==> config.mk <==
export PLATFORM = asap7
export DESIGN_NAME = mul_seq_flat
export DESIGN_NICKNAME = d
export VERILOG_FILES = /design/src/rtl/mul_seq_if.sv /design/src/rtl/mul_seq.sv /design/src/flat_wrapper.sv
export SDC_FILE = /design/constraint.sdc
export NUM_CORES = 1
export LEC_CHECK = 0
export BUFFER_PORTS_ARGS = -buffer_cell BUFx2_ASAP7_75t_R
export CAP_MARGIN = 30
export CORE_MARGIN = 2.5
export CORE_UTILIZATION = 51
export CORNER = TC
export CTS_CLUSTER_DIAMETER = 15
export CTS_CLUSTER_SIZE = 14
export DETAILED_ROUTE_END_ITERATION = 10
export GPL_TIMING_DRIVEN = 1
export PLACE_DENSITY = 0.71
export SLEW_MARGIN = 20
export SYNTH_ARGS = -nofsm -noshare
export SYNTH_HDL_FRONTEND = slang
export SYNTH_SLANG_ARGS = --single-unit
export TNS_END_PERCENT = 100
==> constraint.sdc <==
# times in ps, capacitances in fF
create_clock -name clk -period 1220 [get_ports clk]
set_clock_uncertainty 20 [all_clocks]
set_input_delay 244 -clock clk [delete_from_list [all_inputs] [get_ports clk]]
set_output_delay 244 -clock clk [all_outputs]
set_load 1 [all_outputs]
==> src/rtl/mul_seq_if.sv <==
// Issue/result bundle between the execute-stage decode logic (master) and the
// shift-add multiply sequencer (slave).
interface mul_seq_if;
    logic        start;
    logic        op_long;
    logic        op_signed;
    logic        op_acc;
    logic        s_bit;
    logic [31:0] rm;
    logic [31:0] rs;
    logic [31:0] acc_lo;
    logic [31:0] acc_hi;
    logic        n;
    logic        z;
    logic        c;
    logic        v;
    logic        busy;
    logic        done;
    logic [31:0] res_lo;
    logic [31:0] res_hi;
    logic        out_n;
    logic        out_z;
    logic        out_c;
    logic        out_v;

    modport master (
        output start, op_long, op_signed, op_acc, s_bit,
        output rm, rs, acc_lo, acc_hi, n, z, c, v,
        input  busy, done, res_lo, res_hi, out_n, out_z, out_c, out_v
    );

    modport slave (
        input  start, op_long, op_signed, op_acc, s_bit,
        input  rm, rs, acc_lo, acc_hi, n, z, c, v,
        output busy, done, res_lo, res_hi, out_n, out_z, out_c, out_v
    );
endinterface

==> src/rtl/mul_seq.sv <==
// Radix-2 shift-add multiply sequencer for MUL/MLA/UMULL/SMULL/UMLAL/SMLAL.
// Optional macro MUL_EARLY_TERM_EN: finish after 8/16/24 steps once the multiplier is exhausted.
module mul_seq #(
    parameter int ITER_W = 6
) (
    input  logic      clk,
    input  logic      rst_n,
    mul_seq_if.slave  bus
);

    typedef enum logic [1:0] {
        S_IDLE,
        S_ITER,
        S_DONE
    } state_t;

    state_t            state_q, state_d;
    logic [63:0]       p_q, p_d;
    logic [63:0]       mc_q, mc_d;
    logic [31:0]       mr_q, mr_d;
    logic [ITER_W-1:0] i_q, i_d;
    logic              long_q, long_d;
    logic              sgn_q, sgn_d;
    logic              s_bit_q, s_bit_d;
    logic [3:0]        nzcv_in_q, nzcv_in_d;
    logic [31:0]       res_lo_q, res_lo_d;
    logic [31:0]       res_hi_q, res_hi_d;
    logic [3:0]        nzcv_out_q, nzcv_out_d;

    logic [63:0]       addend;
    logic [63:0]       p_step;
    logic              last_step;
    logic              early_stop;
    logic              accept;
    logic              flag_n;
    logic              flag_z;

    // The signed-long correction: bit 31 of the multiplier carries weight -2^31.
    always_comb begin
        addend    = mr_q[0] ? (mc_q << i_q) : 64'd0;
        p_step    = (sgn_q && (i_q == ITER_W'(31))) ? (p_q - addend) : (p_q + addend);
        last_step = (i_q == ITER_W'(31));
    end

`ifdef MUL_EARLY_TERM_EN
    always_comb begin
        early_stop = ((i_q + ITER_W'(1)) == ITER_W'(8)  ||
                      (i_q + ITER_W'(1)) == ITER_W'(16) ||
                      (i_q + ITER_W'(1)) == ITER_W'(24)) &&
                     ((mr_q >> 1) == 32'd0);
    end
`else
    always_comb begin
        early_stop = 1'b0;
    end
`endif

    always_comb begin
        flag_n = long_q ? p_step[63] : p_step[31];
        flag_z = long_q ? (p_step == 64'd0) : (p_step[31:0] == 32'd0);
    end

    always_comb begin
        state_d    = state_q;
        p_d        = p_q;
        mc_d       = mc_q;
        mr_d       = mr_q;
        i_d        = i_q;
        long_d     = long_q;
        sgn_d      = sgn_q;
        s_bit_d    = s_bit_q;
        nzcv_in_d  = nzcv_in_q;
        res_lo_d   = res_lo_q;
        res_hi_d   = res_hi_q;
        nzcv_out_d = nzcv_out_q;
        accept     = 1'b0;

        case (state_q)
            S_IDLE, S_DONE: begin
                state_d = S_IDLE;
                if (bus.start) begin
                    accept = 1'b1;
                end
            end
            S_ITER: begin
                p_d  = p_step;
                mr_d = mr_q >> 1;
                i_d  = i_q + ITER_W'(1);
                if (last_step || early_stop) begin
                    state_d    = S_DONE;
                    res_lo_d   = p_step[31:0];
                    res_hi_d   = long_q ? p_step[63:32] : 32'd0;
                    nzcv_out_d = s_bit_q ? {flag_n, flag_z, nzcv_in_q[1:0]} : nzcv_in_q;
                end
            end
            default: begin
                state_d = S_IDLE;
            end
        endcase

        if (accept) begin
            state_d   = S_ITER;
            p_d       = bus.op_acc ? {(bus.op_long ? bus.acc_hi : 32'd0), bus.acc_lo} : 64'd0;
            mc_d      = (bus.op_long && bus.op_signed) ? {{32{bus.rm[31]}}, bus.rm}
                                                       : {32'd0, bus.rm};
            mr_d      = bus.rs;
            i_d       = '0;
            long_d    = bus.op_long;
            sgn_d     = bus.op_long && bus.op_signed;
            s_bit_d   = bus.s_bit;
            nzcv_in_d = {bus.n, bus.z, bus.c, bus.v};
        end
    end

    always_ff @(posedge clk or negedge rst_n) begin
        if (!rst_n) begin
            state_q    <= S_IDLE;
            p_q        <= 64'd0;
            mc_q       <= 64'd0;
            mr_q       <= 32'd0;
            i_q        <= '0;
            long_q     <= 1'b0;
            sgn_q      <= 1'b0;
            s_bit_q    <= 1'b0;
            nzcv_in_q  <= 4'd0;
            res_lo_q   <= 32'd0;
            res_hi_q   <= 32'd0;
            nzcv_out_q <= 4'd0;
        end else begin
            state_q    <= state_d;
            p_q        <= p_d;
            mc_q       <= mc_d;
            mr_q       <= mr_d;
            i_q        <= i_d;
            long_q     <= long_d;
            sgn_q      <= sgn_d;
            s_bit_q    <= s_bit_d;
            nzcv_in_q  <= nzcv_in_d;
            res_lo_q   <= res_lo_d;
            res_hi_q   <= res_hi_d;
            nzcv_out_q <= nzcv_out_d;
        end
    end

    assign bus.busy   = (state_q == S_ITER);
    assign bus.done   = (state_q == S_DONE);
    assign bus.res_lo = res_lo_q;
    assign bus.res_hi = res_hi_q;
    assign bus.out_n  = nzcv_out_q[3];
    assign bus.out_z  = nzcv_out_q[2];
    assign bus.out_c  = nzcv_out_q[1];
    assign bus.out_v  = nzcv_out_q[0];

endmodule
==> src/flat_wrapper.sv <==
// flat-port wrapper written by rule: the top's interface ports become plain ports
module mul_seq_flat 
#(
    parameter int ITER_W = 6
)
  (clk, rst_n, bus_start, bus_op_long, bus_op_signed, bus_op_acc, bus_s_bit, bus_rm, bus_rs, bus_acc_lo, bus_acc_hi, bus_n, bus_z, bus_c, bus_v, bus_busy, bus_done, bus_res_lo, bus_res_hi, bus_out_n, bus_out_z, bus_out_c, bus_out_v);
  mul_seq_if bus_i ();
  input  logic clk;
  input  logic rst_n;
  input wire logic [$bits(bus_i.start)-1:0] bus_start;
  input wire logic [$bits(bus_i.op_long)-1:0] bus_op_long;
  input wire logic [$bits(bus_i.op_signed)-1:0] bus_op_signed;
  input wire logic [$bits(bus_i.op_acc)-1:0] bus_op_acc;
  input wire logic [$bits(bus_i.s_bit)-1:0] bus_s_bit;
  input wire logic [$bits(bus_i.rm)-1:0] bus_rm;
  input wire logic [$bits(bus_i.rs)-1:0] bus_rs;
  input wire logic [$bits(bus_i.acc_lo)-1:0] bus_acc_lo;
  input wire logic [$bits(bus_i.acc_hi)-1:0] bus_acc_hi;
  input wire logic [$bits(bus_i.n)-1:0] bus_n;
  input wire logic [$bits(bus_i.z)-1:0] bus_z;
  input wire logic [$bits(bus_i.c)-1:0] bus_c;
  input wire logic [$bits(bus_i.v)-1:0] bus_v;
  output wire logic [$bits(bus_i.busy)-1:0] bus_busy;
  output wire logic [$bits(bus_i.done)-1:0] bus_done;
  output wire logic [$bits(bus_i.res_lo)-1:0] bus_res_lo;
  output wire logic [$bits(bus_i.res_hi)-1:0] bus_res_hi;
  output wire logic [$bits(bus_i.out_n)-1:0] bus_out_n;
  output wire logic [$bits(bus_i.out_z)-1:0] bus_out_z;
  output wire logic [$bits(bus_i.out_c)-1:0] bus_out_c;
  output wire logic [$bits(bus_i.out_v)-1:0] bus_out_v;
  assign bus_i.start = bus_start;
  assign bus_i.op_long = bus_op_long;
  assign bus_i.op_signed = bus_op_signed;
  assign bus_i.op_acc = bus_op_acc;
  assign bus_i.s_bit = bus_s_bit;
  assign bus_i.rm = bus_rm;
  assign bus_i.rs = bus_rs;
  assign bus_i.acc_lo = bus_acc_lo;
  assign bus_i.acc_hi = bus_acc_hi;
  assign bus_i.n = bus_n;
  assign bus_i.z = bus_z;
  assign bus_i.c = bus_c;
  assign bus_i.v = bus_v;
  assign bus_busy = bus_i.busy;
  assign bus_done = bus_i.done;
  assign bus_res_lo = bus_i.res_lo;
  assign bus_res_hi = bus_i.res_hi;
  assign bus_out_n = bus_i.out_n;
  assign bus_out_z = bus_i.out_z;
  assign bus_out_c = bus_i.out_c;
  assign bus_out_v = bus_i.out_v;
  mul_seq #(.ITER_W(ITER_W)) u_core (.clk(clk), .rst_n(rst_n), .bus(bus_i));
endmodule
* Word-level counts from Yosys, hierarchy flattened
Cells that the tools add are included.
** Storage, ports and cells
- Flip-flop bits (word level) :: 243
- Input port bits :: 139
- Output and inout port bits :: 70
- Logic and storage cells :: 48
** Cells by class
- $add $sub $neg :: 3
- Equal/unequal tests :: 4
- Shift operators :: 1
- Multiplexer cells :: 20
- Reduce and logical (&&, ||, !) cells :: 8
** Operators with widths (number)
- $mux 64 :: 6
- $mux 32 :: 4
- $add 64x64->64 :: 1
- $logic_not 64->1 :: 1
- $shl 64x6->64 :: 1
- $sub 64x64->64 :: 1
- $logic_not 32->1 :: 1
- $mux 6 :: 2
- $add 6x1->6 const B :: 1
- $eq 6x5->1 const B :: 1
- $mux 2 :: 3
- $mux 1 :: 4
- $mux 4 :: 1
- $ne 3x1->1 const B :: 1
- $eq 2x1->1 const B :: 1
- $eq 2x2->1 const B :: 1
- $logic_and 1x1->1 :: 2
- $logic_not 2->1 :: 1
- $reduce_and 2->1 :: 1
- $reduce_bool 2->1 :: 1
- $reduce_or 2->1 :: 1

* Logic depth before layout (Yosys ltp)
Gate-level depths: netlist of the first run.
- Word-level depth :: 7
- Depth in mapped cells :: 26
- Depth with buffers taken out :: 23

* Worst setup path after synthesis of the first run
Ideal clock, no wire load.
- Path type :: register to register
- Start point :: register u_core.i_q[1]
- End point :: register u_core.nzcv_out_q[2]
- Library setup time :: 18.8 ps
- Data arrival time :: 859.0 ps
- Data required time :: 1181.2 ps
- Setup slack :: 322.2 ps
- Cell stages (with the launch flop) :: 26
- Path buffers :: 6
- Period minus slack after synthesis :: 897.8 ps
- Cells stage by stage :: DFFASRHQNx1 > BUFx6f > BUFx3 > BUFx2 > OA211x2 > OR3x1 > AO32x1 > BUFx2 > OA31x2 > OR2x2 > OR5x1 > BUFx2 > OR3x1 > BUFx2 > AND3x1 > OR4x1 > OR5x1 > OA22x2 > OR4x1 > OA211x2 > XNOR2x2 > AND3x1 > AND4x1 > AND5x1 > AND5x1 > OA21x2
** Between the ends
- Longest elaborated chain between the ends :: 7
- Elaborated cells between the ends (all ways) :: 12
- Those cells by class :: add/sub (2); eq/ne (1); shift (1); mux (4); reduce/logical (4)
** Ends and longest elaborated chain
- start, declared :: RTL line mul_seq.sv:21 : logic [ITER_W-1:0] i_q, i_d;
- start signal, assigned :: RTL line mul_seq.sv:134 : i_q <= i_d;
- $shl 64x6->64 :: RTL line mul_seq.sv:40 : addend = mr_q[0] ? (mc_q << i_q) : 64'd0;
- $mux 64 :: RTL line mul_seq.sv:40
- $add 64x64->64 or $sub 64x64->64 (tied branches) :: RTL line mul_seq.sv:41 : p_step = (sgn_q && (i_q == ITER_W'(31))) ? (p_q - addend) : (p_q + addend);
- $mux 64 :: RTL line mul_seq.sv:41
- $logic_not 64->1 or $logic_not 32->1 (tied branches) :: RTL line mul_seq.sv:60 : flag_z = long_q ? (p_step == 64'd0) : (p_step[31:0] == 32'd0);
- $mux 1 :: RTL line mul_seq.sv:60
- $mux 4 :: RTL line mul_seq.sv:93 : nzcv_out_d = s_bit_q ? {flag_n, flag_z, nzcv_in_q[1:0]} : nzcv_in_q;
- end signal, assigned :: RTL line mul_seq.sv:141 : nzcv_out_q <= nzcv_out_d;
- end, declared :: RTL line mul_seq.sv:28 : logic [3:0] nzcv_out_q, nzcv_out_d;
Parallel ways exist; a longest one is shown, timed or not.
A chain may end at the register's enable or synchronous reset.

* Final worst setup path of the first run
Same ends and word-level chain as after synthesis.

==> results of run 1 <==
[layer usage]
metal,part of all wire,GRT usage,up-vias
M1,-,-,10614
M2,0.36,0.2703,16006
M3,0.46,0.2172,2390
M4,0.15,0.04001,262
M5,0.034,0.02395,10
M6,0.00031,0,2
M7,0.00062,0.0006903,-
[metrics by stage]
step                worst slack, ps  cell area, µm²    util  hold slack [ps]  cells
finish                        95.18           372.7  0.5582            36.68   3310
global route                  82.86           372.7  0.5582            37.41   3310
CTS                           116.8           372.3  0.5576            36.87   3309
detailed placement            124.3           366.3  0.5486            37.11   3287
global placement              138.7           366.3  0.5486            36.79   3287
floorplan                     322.2           356.8       -            35.06   3017
[cell usage in the layout (no fill, tap or decap), drive strengths merged, types with 24 or more instances in the layout]
cell       synthesis  routed
AOI21             57      57
NAND2            195     195
AND3             121     121
MAJ               25      25
TIEHI              1     212
OR3              154     154
OAI22             32      32
AO22              43      43
OR5               24      24
AND4              42      42
XNOR2            125     125
NOR2              74      74
DFFASRHQN        212     212
BUF              203     255
OAI21             52      52
INV              242     245
OA21             198     198
AND2             133     133
AO221             68      68
AO32              65      65
AO21             245     245
OR4               62      62
XOR2              36      36
OA31              33      33
OR2               88      88
AOI22             38      38
OA211            106     106
[sequential cells by signal, summed over array words and instances, names as in the netlist]
name and count:
u_core.p_q 64, u_core.bus.res_hi 32, u_core.nzcv_in_q 4, u_core.s_bit_q 1, u_core.long_q 1, u_core.nzcv_out_q 4
u_core.mc_q 33, u_core.i_q 6, u_core.sgn_q 1, u_core.state_q 2, u_core.mr_q 32, u_core.bus.res_lo 32
[critical path: cells and delay by family (launching register included)]
| family | cells | cell delay, ps |
|---|---|---|
| xor gates and xnor gates | 2 | 57 |
| AOI/OAI and AO/OA | 6 | 208 |
| DFF | 1 | 127 |
| and+or+nand+nor | 12 | 602 |
| buffers and inverters | 1 | 68 |
[layout make-up]
| class | instances | area share |
|---|---|---|
| clock inverters | 3 | 0.0009389 |
| multi-input cells | 2148 | 0.6467 |
| clock buffers | 19 | 0.01518 |
| inverters | 242 | 0.02856 |
| repair buffers | 236 | 0.04949 |
| tie cells | 212 | 0.02488 |
| well taps | 238 | 0.01862 |
| flip-flops and latches | 212 | 0.2156 |
[worst max-delay path by stage]
stage / end / slack [ps]
after floorplan: u_core.nzcv_out_q[2]$_DFFE_PN0P_ / 322
after global placement: u_core.nzcv_out_q[2]$_DFFE_PN0P_ / 139
after detailed placement: u_core.nzcv_out_q[2]$_DFFE_PN0P_ / 124
after CTS: u_core.nzcv_out_q[2]$_DFFE_PN0P_ / 117
after global routing: u_core.nzcv_out_q[2]$_DFFE_PN0P_ / 83
final: u_core.nzcv_out_q[2]$_DFFE_PN0P_ / 95
[cell families (layout without fill, tap and decap cells)]
group / after synthesis / in the layout / synth area share
compound gates: 1024 / 1024 / 0.3587
xor+xnor: 161 / 161 / 0.07438
fa+ha+maj: 26 / 26 / 0.01003
buf+inv: 445 / 500 / 0.07510
flops: 212 / 212 / 0.2312
other cells: 1 / 212 / 0.0001259
simple gates: 937 / 937 / 0.2504
==> impl_metrics.yaml, run 1 <==
outcome:
  status: "finished clean"
cells_and_area:
  drive_gt1_frac: 0.3483
  ff_latch_area_um2: 80.37
  fillers: 3588
  multi_input_area_um2: 241.0
  final_nets: 3211
  area_growth_pct: 7.241
  antennaDiodeCount: 0
timing:
  rsz0062_at_grt: "no"
  min_period_over_period: 0.9220
  final-hold-violation-count: 0
  tightest_slew_ps: 261.0
  relSlewSlack: 0.1845
  tns_ps: 0
  fin_crit_ps: 1125
  setup_viol: 0
  drv_slew: 0
  fmax_mhz: 889.0
clocking:
  cts_max_path_buffers: 3
  tritoncts: "built"
  cts.sinks: 212
  holdBufCountCts: 0
  h-tree-depth: 1
  numCtsBuffers: 19
  cts_setup_buffers: 0
  cts_resized: 0
  clkTransAtPathRegs_ps: 13
  root_buffer: "BUFx8"
  clock_latency_ps: 95
critical_path:
  path_class: "reg2reg"
  r2r-end: "u_core.nzcv_out_q[2]$_DFFE_PN0P_"
  cp.required_ps: 1272
  critPathMostFrequentCell: "OA211x2"
  crit_chain: "BUFx3, NAND2x1, OA211x2, OAI21x1, AND3x1, AND5x2, AND3x2, NAND2x2, OR5x1, OA211x2, OR5x1, XNOR2x1, OR3x1, OR4x1, OA22x2, OA211x2, XNOR2x1, AND2x2, AND5x1, AND5x1, OA21x2"
  crit_start: "u_core.i_q[1]$_DFFE_PN0P_"
  cp_slowest_stage_delay_ps: 127
  cp-start-kind: "flop"
  rr_startpoint: "u_core.i_q[1]$_DFFE_PN0P_"
  arrival_ps: 1177
  reg2reg_slack_ps: 95
  critical_path.slowest_cell: "DFFASRHQNx1"
  path_max_fanout: 27
  cp-end-kind: "flop"
  r2r_cells: 21
min_path:
  holdPathEnd: "u_core.bus.res_hi[14]$_DFFE_PN0P_"
  whs_path_depth: 1
  hp-start: "u_core.bus.res_hi[14]$_DFFE_PN0P_"
  hold_class: "reg2reg"
drt:
  first_iter_violations: 823
  m4_length_um: 1404
  vias: 29284
  avgRoutedWirePerCell_um: 2.905
  dr_wl_m3_um: 4427
  drc: 0
  drt_wl_total_um: 9617
  viasPerCell: 8.847
  ant_nets: 0
  wl_m2_um: 3448
  drt-pass1-iter-count: 6
logic_synthesis:
  synth.area.top_cells: "DFFASRHQNx1 (23%), AO21x1 (6.2%), OA21x2 (5.8%)"
  syn-mean-instance-area_um2: 0.1239
  synth_top_area_frac: 0.2312
  netlist_area_um2: 347.5
  synth_flop_cell: "DFFASRHQNx1"
  synth_common_cells: "AO21x1 (245), INVx1 (241), DFFASRHQNx1 (212)"
  ys_seq_elements: 212
  synth_area_leader_cell: "DFFASRHQNx1"
  ys_seq_area_frac: 0.2312
  synth_most_common_cell: "AO21x1"
  syn_inst: 2806
  synth_cell_types: 52
  ys.warnings.count: 1
  synth_async_sr_flop_share: 1.000
placed_design:
  port-buffer-count: 208
  gp_congestion: 0.6735
  dp_hpwl_um: 7561
job:
  maxCapViolCount: 0
floorplan:
  fp-row-count: 95
  die_w_um: 31.10
  io_pins: 209
  dieArea_um2: 967.5
  die_height_um: 31.10
  core_area_um2: 667.6
  initial_core_util: 0.5206
global_routing:
  overflow: 0
  grt_pass1_vias: 25202
  grt_max_degree: 124
  grt_pass1_wl_um: 14290
  grt.total_usage: 0.1131
Power of run 1 is not shown: default switching activity piles up to over one toggle a cycle in this logic, so the estimate is an artifact.
==> run 2, diff against run 1 <==
Settings changed: BUFFER_PORTS_ARGS -buffer_cell BUFx2_ASAP7_75t_R to default, DONT_BUFFER_PORTS from default to 1, PLACE_DENSITY 0.71 to 0.69.
==> impl_metrics.yaml, run 2 (synthesis gave the netlist of run 1 again) <==
global_routing:
  grt_pass1_wl_um: 14280
  overflow: 0
  grt_pass1_vias: 24543
  grt_max_degree: 116
  grt.total_usage: 0.1138
min_path:
  whs_path_depth: 1
  holdPathEnd: "u_core.bus.res_hi[17]$_DFFE_PN0P_"
  hp-start: "u_core.bus.res_hi[17]$_DFFE_PN0P_"
  hold_class: "reg2reg"
floorplan:
  initial_core_util: 0.5206
  core_area_um2: 667.6
  io_pins: 209
  fp-row-count: 95
  die_w_um: 31.10
  die_height_um: 31.10
  dieArea_um2: 967.5
placed_design:
  dp_slack_ps: 146.1
  port-buffer-count: 0
  placedCellCount: 3084
  gp_congestion: 0.6650
  dp_hpwl_um: 7638
critical_path:
  cp-start-kind: "flop"
  reg2reg_slack_ps: 111
  cp.required_ps: 1273
  path_class: "reg2reg"
  path_max_fanout: 113
  arrival_ps: 1162
  r2r-end: "u_core.nzcv_out_q[2]$_DFFE_PN0P_"
  r2r_cells: 21
  cp-end-kind: "flop"
  rr_startpoint: "u_core.i_q[1]$_DFFE_PN0P_"
drt:
  drt-pass1-iter-count: 7
  avgRoutedWirePerCell_um: 3.139
  vias: 29178
  viasPerCell: 9.391
  ant_nets: 0
  drc: 0
  drt_wl_total_um: 9754
  first_iter_violations: 910
cells_and_area:
  final_core_util: 0.5383
  largest-register: "u_core.p_q"
  fillers: 3513
  mostFrequentLayoutCells: "AO21x1 (245), INVx1 (239), DFFASRHQNx1 (212), TIEHIx1 (212), OA21x2 (198)"
  largest_register_ffs: 64
  drive_gt1_frac: 0.3022
  antennaDiodeCount: 0
  stdcell_count: 3107
  top_regs: "u_core.p_q (64), u_core.mc_q (33)"
  final_nets: 3009
  area_growth_pct: 3.419
  final_common_cell: "AO21x1"
clocking:
  cts.sinks: 212
  tritoncts: "built"
  holdBufCountCts: 0
  clock_latency_ps: 96
  root_buffer: "BUFx8"
  h-tree-depth: 1
  numCtsBuffers: 19
  clkTransAtPathRegs_ps: 13
  cts_max_path_buffers: 3
  cts_resized: 0
  cts_setup_buffers: 0
timing:
  rsz0062_at_grt: "no"
  relSlewSlack: 0.05727
  tightest_slew_ps: 301.7
  min_period_over_period: 0.9090
  setup_viol: 0
  drv_slew: 0
  final-hold-violation-count: 0
  fin_crit_ps: 1109
  worst_slack_ps: 111.0
  fmax_mhz: 901.7
  tns_ps: 0
job:
  maxCapViolCount: 0
outcome:
  status: "finished clean"
-- run 2: cell count changes in the layout (fill, tap and decap cells not counted) --
cell	delta
BUFx2	-207
INVx6	-1
INVx4	-1
CKINVDCx10	+1
BUFx6f	-5
BUFx3	+5
BUFx24	+3
BUFx16f	+2
-- run 2: critical path, cell delays in order (launching register included) --
cell         delay, ps
DFFASRHQNx1         58
BUFx10              41
NAND2x1             37
OA211x2             51
OA21x2              38
AOI211x1            56
AND5x2              77
AND3x2              64
NAND2x2             30
OR5x1              102
OA211x2             53
OR5x1               58
XNOR2x1             36
OR3x1               48
OR4x1               43
OA22x2              26
OA211x2             40
XNOR2x1             22
AND2x2              24
AND5x1              40
AND5x1              42
OA21x2              23
-- run 2: worst max-delay path by stage --
stage / from / endpoint / depth (start not counted)
6_report: u_core.i_q[1]$_DFFE_PN0P_ / u_core.nzcv_out_q[2]$_DFFE_PN0P_ / 21
3_5_place_dp: u_core.i_q[0]$_DFFE_PN0P_ / u_core.nzcv_out_q[2]$_DFFE_PN0P_ / 21
2_1_floorplan: u_core.i_q[1]$_DFFE_PN0P_ / u_core.nzcv_out_q[2]$_DFFE_PN0P_ / 25
5_1_grt: u_core.i_q[1]$_DFFE_PN0P_ / u_core.nzcv_out_q[2]$_DFFE_PN0P_ / 21
4_1_cts: u_core.i_q[0]$_DFFE_PN0P_ / u_core.nzcv_out_q[2]$_DFFE_PN0P_ / 21
3_3_place_gp: u_core.i_q[0]$_DFFE_PN0P_ / u_core.nzcv_out_q[2]$_DFFE_PN0P_ / 21
-- run 2: per-layer routing --
| layer | global-route usage | wire length (µm) |
|---|---|---|
| M2 | 0.2673 | 3420 |
| M3 | 0.2191 | 4481 |
| M4 | 0.04540 | 1500 |
| M5 | 0.02436 | 350 |
| M6 | 0 | 2 |
| M7 | 0 | 0 |
-- run 2: layout make-up --
class / count / area [µm²] / area share
Clock buffer: 19 / 5.657 / 0.01574
Clock inverter: 2 / 0.4957 / 0.001379
Inverter: 242 / 10.64 / 0.02961
Multi-Input combinational cell: 2148 / 241.0 / 0.6706
Sequential cell: 212 / 80.37 / 0.2236
Tap cell: 238 / 6.940 / 0.01931
Tie cell: 212 / 9.273 / 0.02580
Timing Repair Buffer: 34 / 5.016 / 0.01395
-- run 2: metrics by stage --
step	hold slack [ps]	cell area, µm²
after global placement	37.28	350.9
final	36.54	359.4
after floorplan	35.06	356.8
after detailed placement	37.01	352.4
after CTS	36.74	358.5
after global routing	37.92	359.4
Power of run 2 is left out for the same reason.
==> run 3, diff against run 2 <==
Settings changed: CORE_ASPECT_RATIO from default to 1.2.
==> impl_metrics.yaml, run 3 (synthesis gave the netlist of run 1 again) <==
drt:
  first_iter_violations: 931
  drc: 0
  wl_m2_um: 3228
  drt-pass1-iter-count: 4
  avgRoutedWirePerCell_um: 3.193
  viasPerCell: 9.346
  dr_wl_m3_um: 4876
  ant_nets: 0
  m4_length_um: 1174
  vias: 28767
  drt_wl_total_um: 9829
floorplan:
  die_w_um: 28.83
  die_height_um: 33.60
  initial_core_util: 0.5159
  io_pins: 209
  core_area_um2: 673.6
  fp-row-count: 105
  dieArea_um2: 968.5
cells_and_area:
  largest_register_ffs: 64
  largest-register: "u_core.p_q"
  final_common_cell: "AO21x1"
  multi_input_area_um2: 241.0
  mostFrequentLayoutCells: "AO21x1 (245), INVx1 (239), DFFASRHQNx1 (212), TIEHIx1 (212), OA21x2 (198)"
  area_growth_pct: 2.941
  top_regs: "u_core.p_q (64), u_core.mc_q (33)"
  fillers: 3583
  antennaDiodeCount: 0
  final_nets: 3009
  drive_gt1_frac: 0.3020
  ff_latch_area_um2: 80.37
global_routing:
  grt.total_usage: 0.1157
  overflow: 0
  grt_max_degree: 97
  grt_pass1_wl_um: 14390
  grt_pass1_vias: 25181
critical_path:
  crit_start: "u_core.i_q[0]$_DFFE_PN0P_"
  arrival_ps: 1182
  path_max_fanout: 25
  rr_startpoint: "u_core.i_q[0]$_DFFE_PN0P_"
  cp-end-kind: "flop"
  cp-start-kind: "flop"
  path_class: "reg2reg"
  cp.required_ps: 1271
  r2r_cells: 21
timing:
  rsz0062_at_grt: "no"
  drv_slew: 0
  final-hold-violation-count: 0
  relSlewSlack: 0.09550
  setup_viol: 0
  tightest_slew_ps: 289.4
  tns_ps: 0
  fin_crit_ps: 1132
  min_period_over_period: 0.9275
  fmax_mhz: 883.8
placed_design:
  dp_hpwl_um: 7776
  gp_congestion: 0.6592
  port-buffer-count: 0
job:
  maxCapViolCount: 0
outcome:
  status: "finished clean"
clocking:
  h-tree-depth: 1
  clock_latency_ps: 93
  holdBufCountCts: 0
  tritoncts: "built"
  clkTransAtPathRegs_ps: 14
  cts_setup_buffers: 0
  cts.sinks: 212
  cts_max_path_buffers: 3
  cts_resized: 0
  numCtsBuffers: 19
  root_buffer: "BUFx8"
min_path:
  whs_path_depth: 1
  hp-start: "u_core.bus.res_hi[1]$_DFFE_PN0P_"
  hold_class: "reg2reg"
==> run 3: cell types whose count changed in the layout (fill, tap and decap cells not counted) <==
cell	delta
BUFx3	+1
BUFx16f	-2
BUFx6f	+2
INVx8	-1
BUFx24	-1
==> run 3: routing by layer <==
layer,global-route usage,part of all wire,vias to the layer above
M3,0.2445,0.50,2297
M2,0.2451,0.33,15925
M6,0.00006332,0.0010,4
M1,-,-,10206
M7,0.002084,0.0019,-
M4,0.03230,0.12,325
M5,0.03710,0.053,10
==> run 3: critical path, stage by stage (launching register included) <==
cell and delay (ps):
DFFASRHQNx1 117, INVx1 53, BUFx3 49, OA211x2 57
OAI21x1 21, AND3x1 61, AND5x2 71, AND3x2 64
NAND2x2 29, OR5x1 99, OA211x2 51, OR5x1 57
XNOR2x1 35, OR3x1 48, OR4x1 43, OA22x2 26
OA211x2 38, XNOR2x1 22, AND2x2 24, AND5x1 40
AND5x1 41, OA21x2 22
==> run 3: layout make-up <==
cell class,instances,area share
Clock inverter,1,0.0009781
Sequential cell,212,0.2246
Multi-Input combinational cell,2148,0.6737
Timing Repair Buffer,34,0.01206
Tap cell,210,0.01712
Inverter,242,0.02975
Clock buffer,19,0.01581
Tie cell,212,0.02592
==> run 3: through the flow <==
stage | cell area (µm²) | util | hold WS (ps) | setup slack [ps] | std cells
floorplan | 356.8 | - | 35.06 | 322.2 | 3017
global placement | 350.9 | 0.5209 | 36.90 | 131.1 | 3056
detailed placement | 351.3 | 0.5215 | 37.15 | 108.7 | 3057
CTS | 357.3 | 0.5305 | 36.88 | 96.25 | 3077
global route | 357.7 | 0.5311 | 37.99 | 63.91 | 3078
finish | 357.7 | 0.5311 | 36.55 | 88.46 | 3078
==> run 3: worst paths after layout <==
kind,slack [ps],end
setup / recovery,88,u_core.nzcv_out_q[2]$_DFFE_PN0P_
min in group asynchronous,110,u_core.bus.res_lo[26]$_DFFE_PN0P_
max in group asynchronous,874,u_core.i_q[3]$_DFFE_PN0P_
hold reg to reg,37,u_core.bus.res_hi[1]$_DFFE_PN0P_
setup reg to reg,88,u_core.nzcv_out_q[2]$_DFFE_PN0P_
hold / removal,37,u_core.bus.res_hi[1]$_DFFE_PN0P_
Power of run 3 is left out for the same reason.
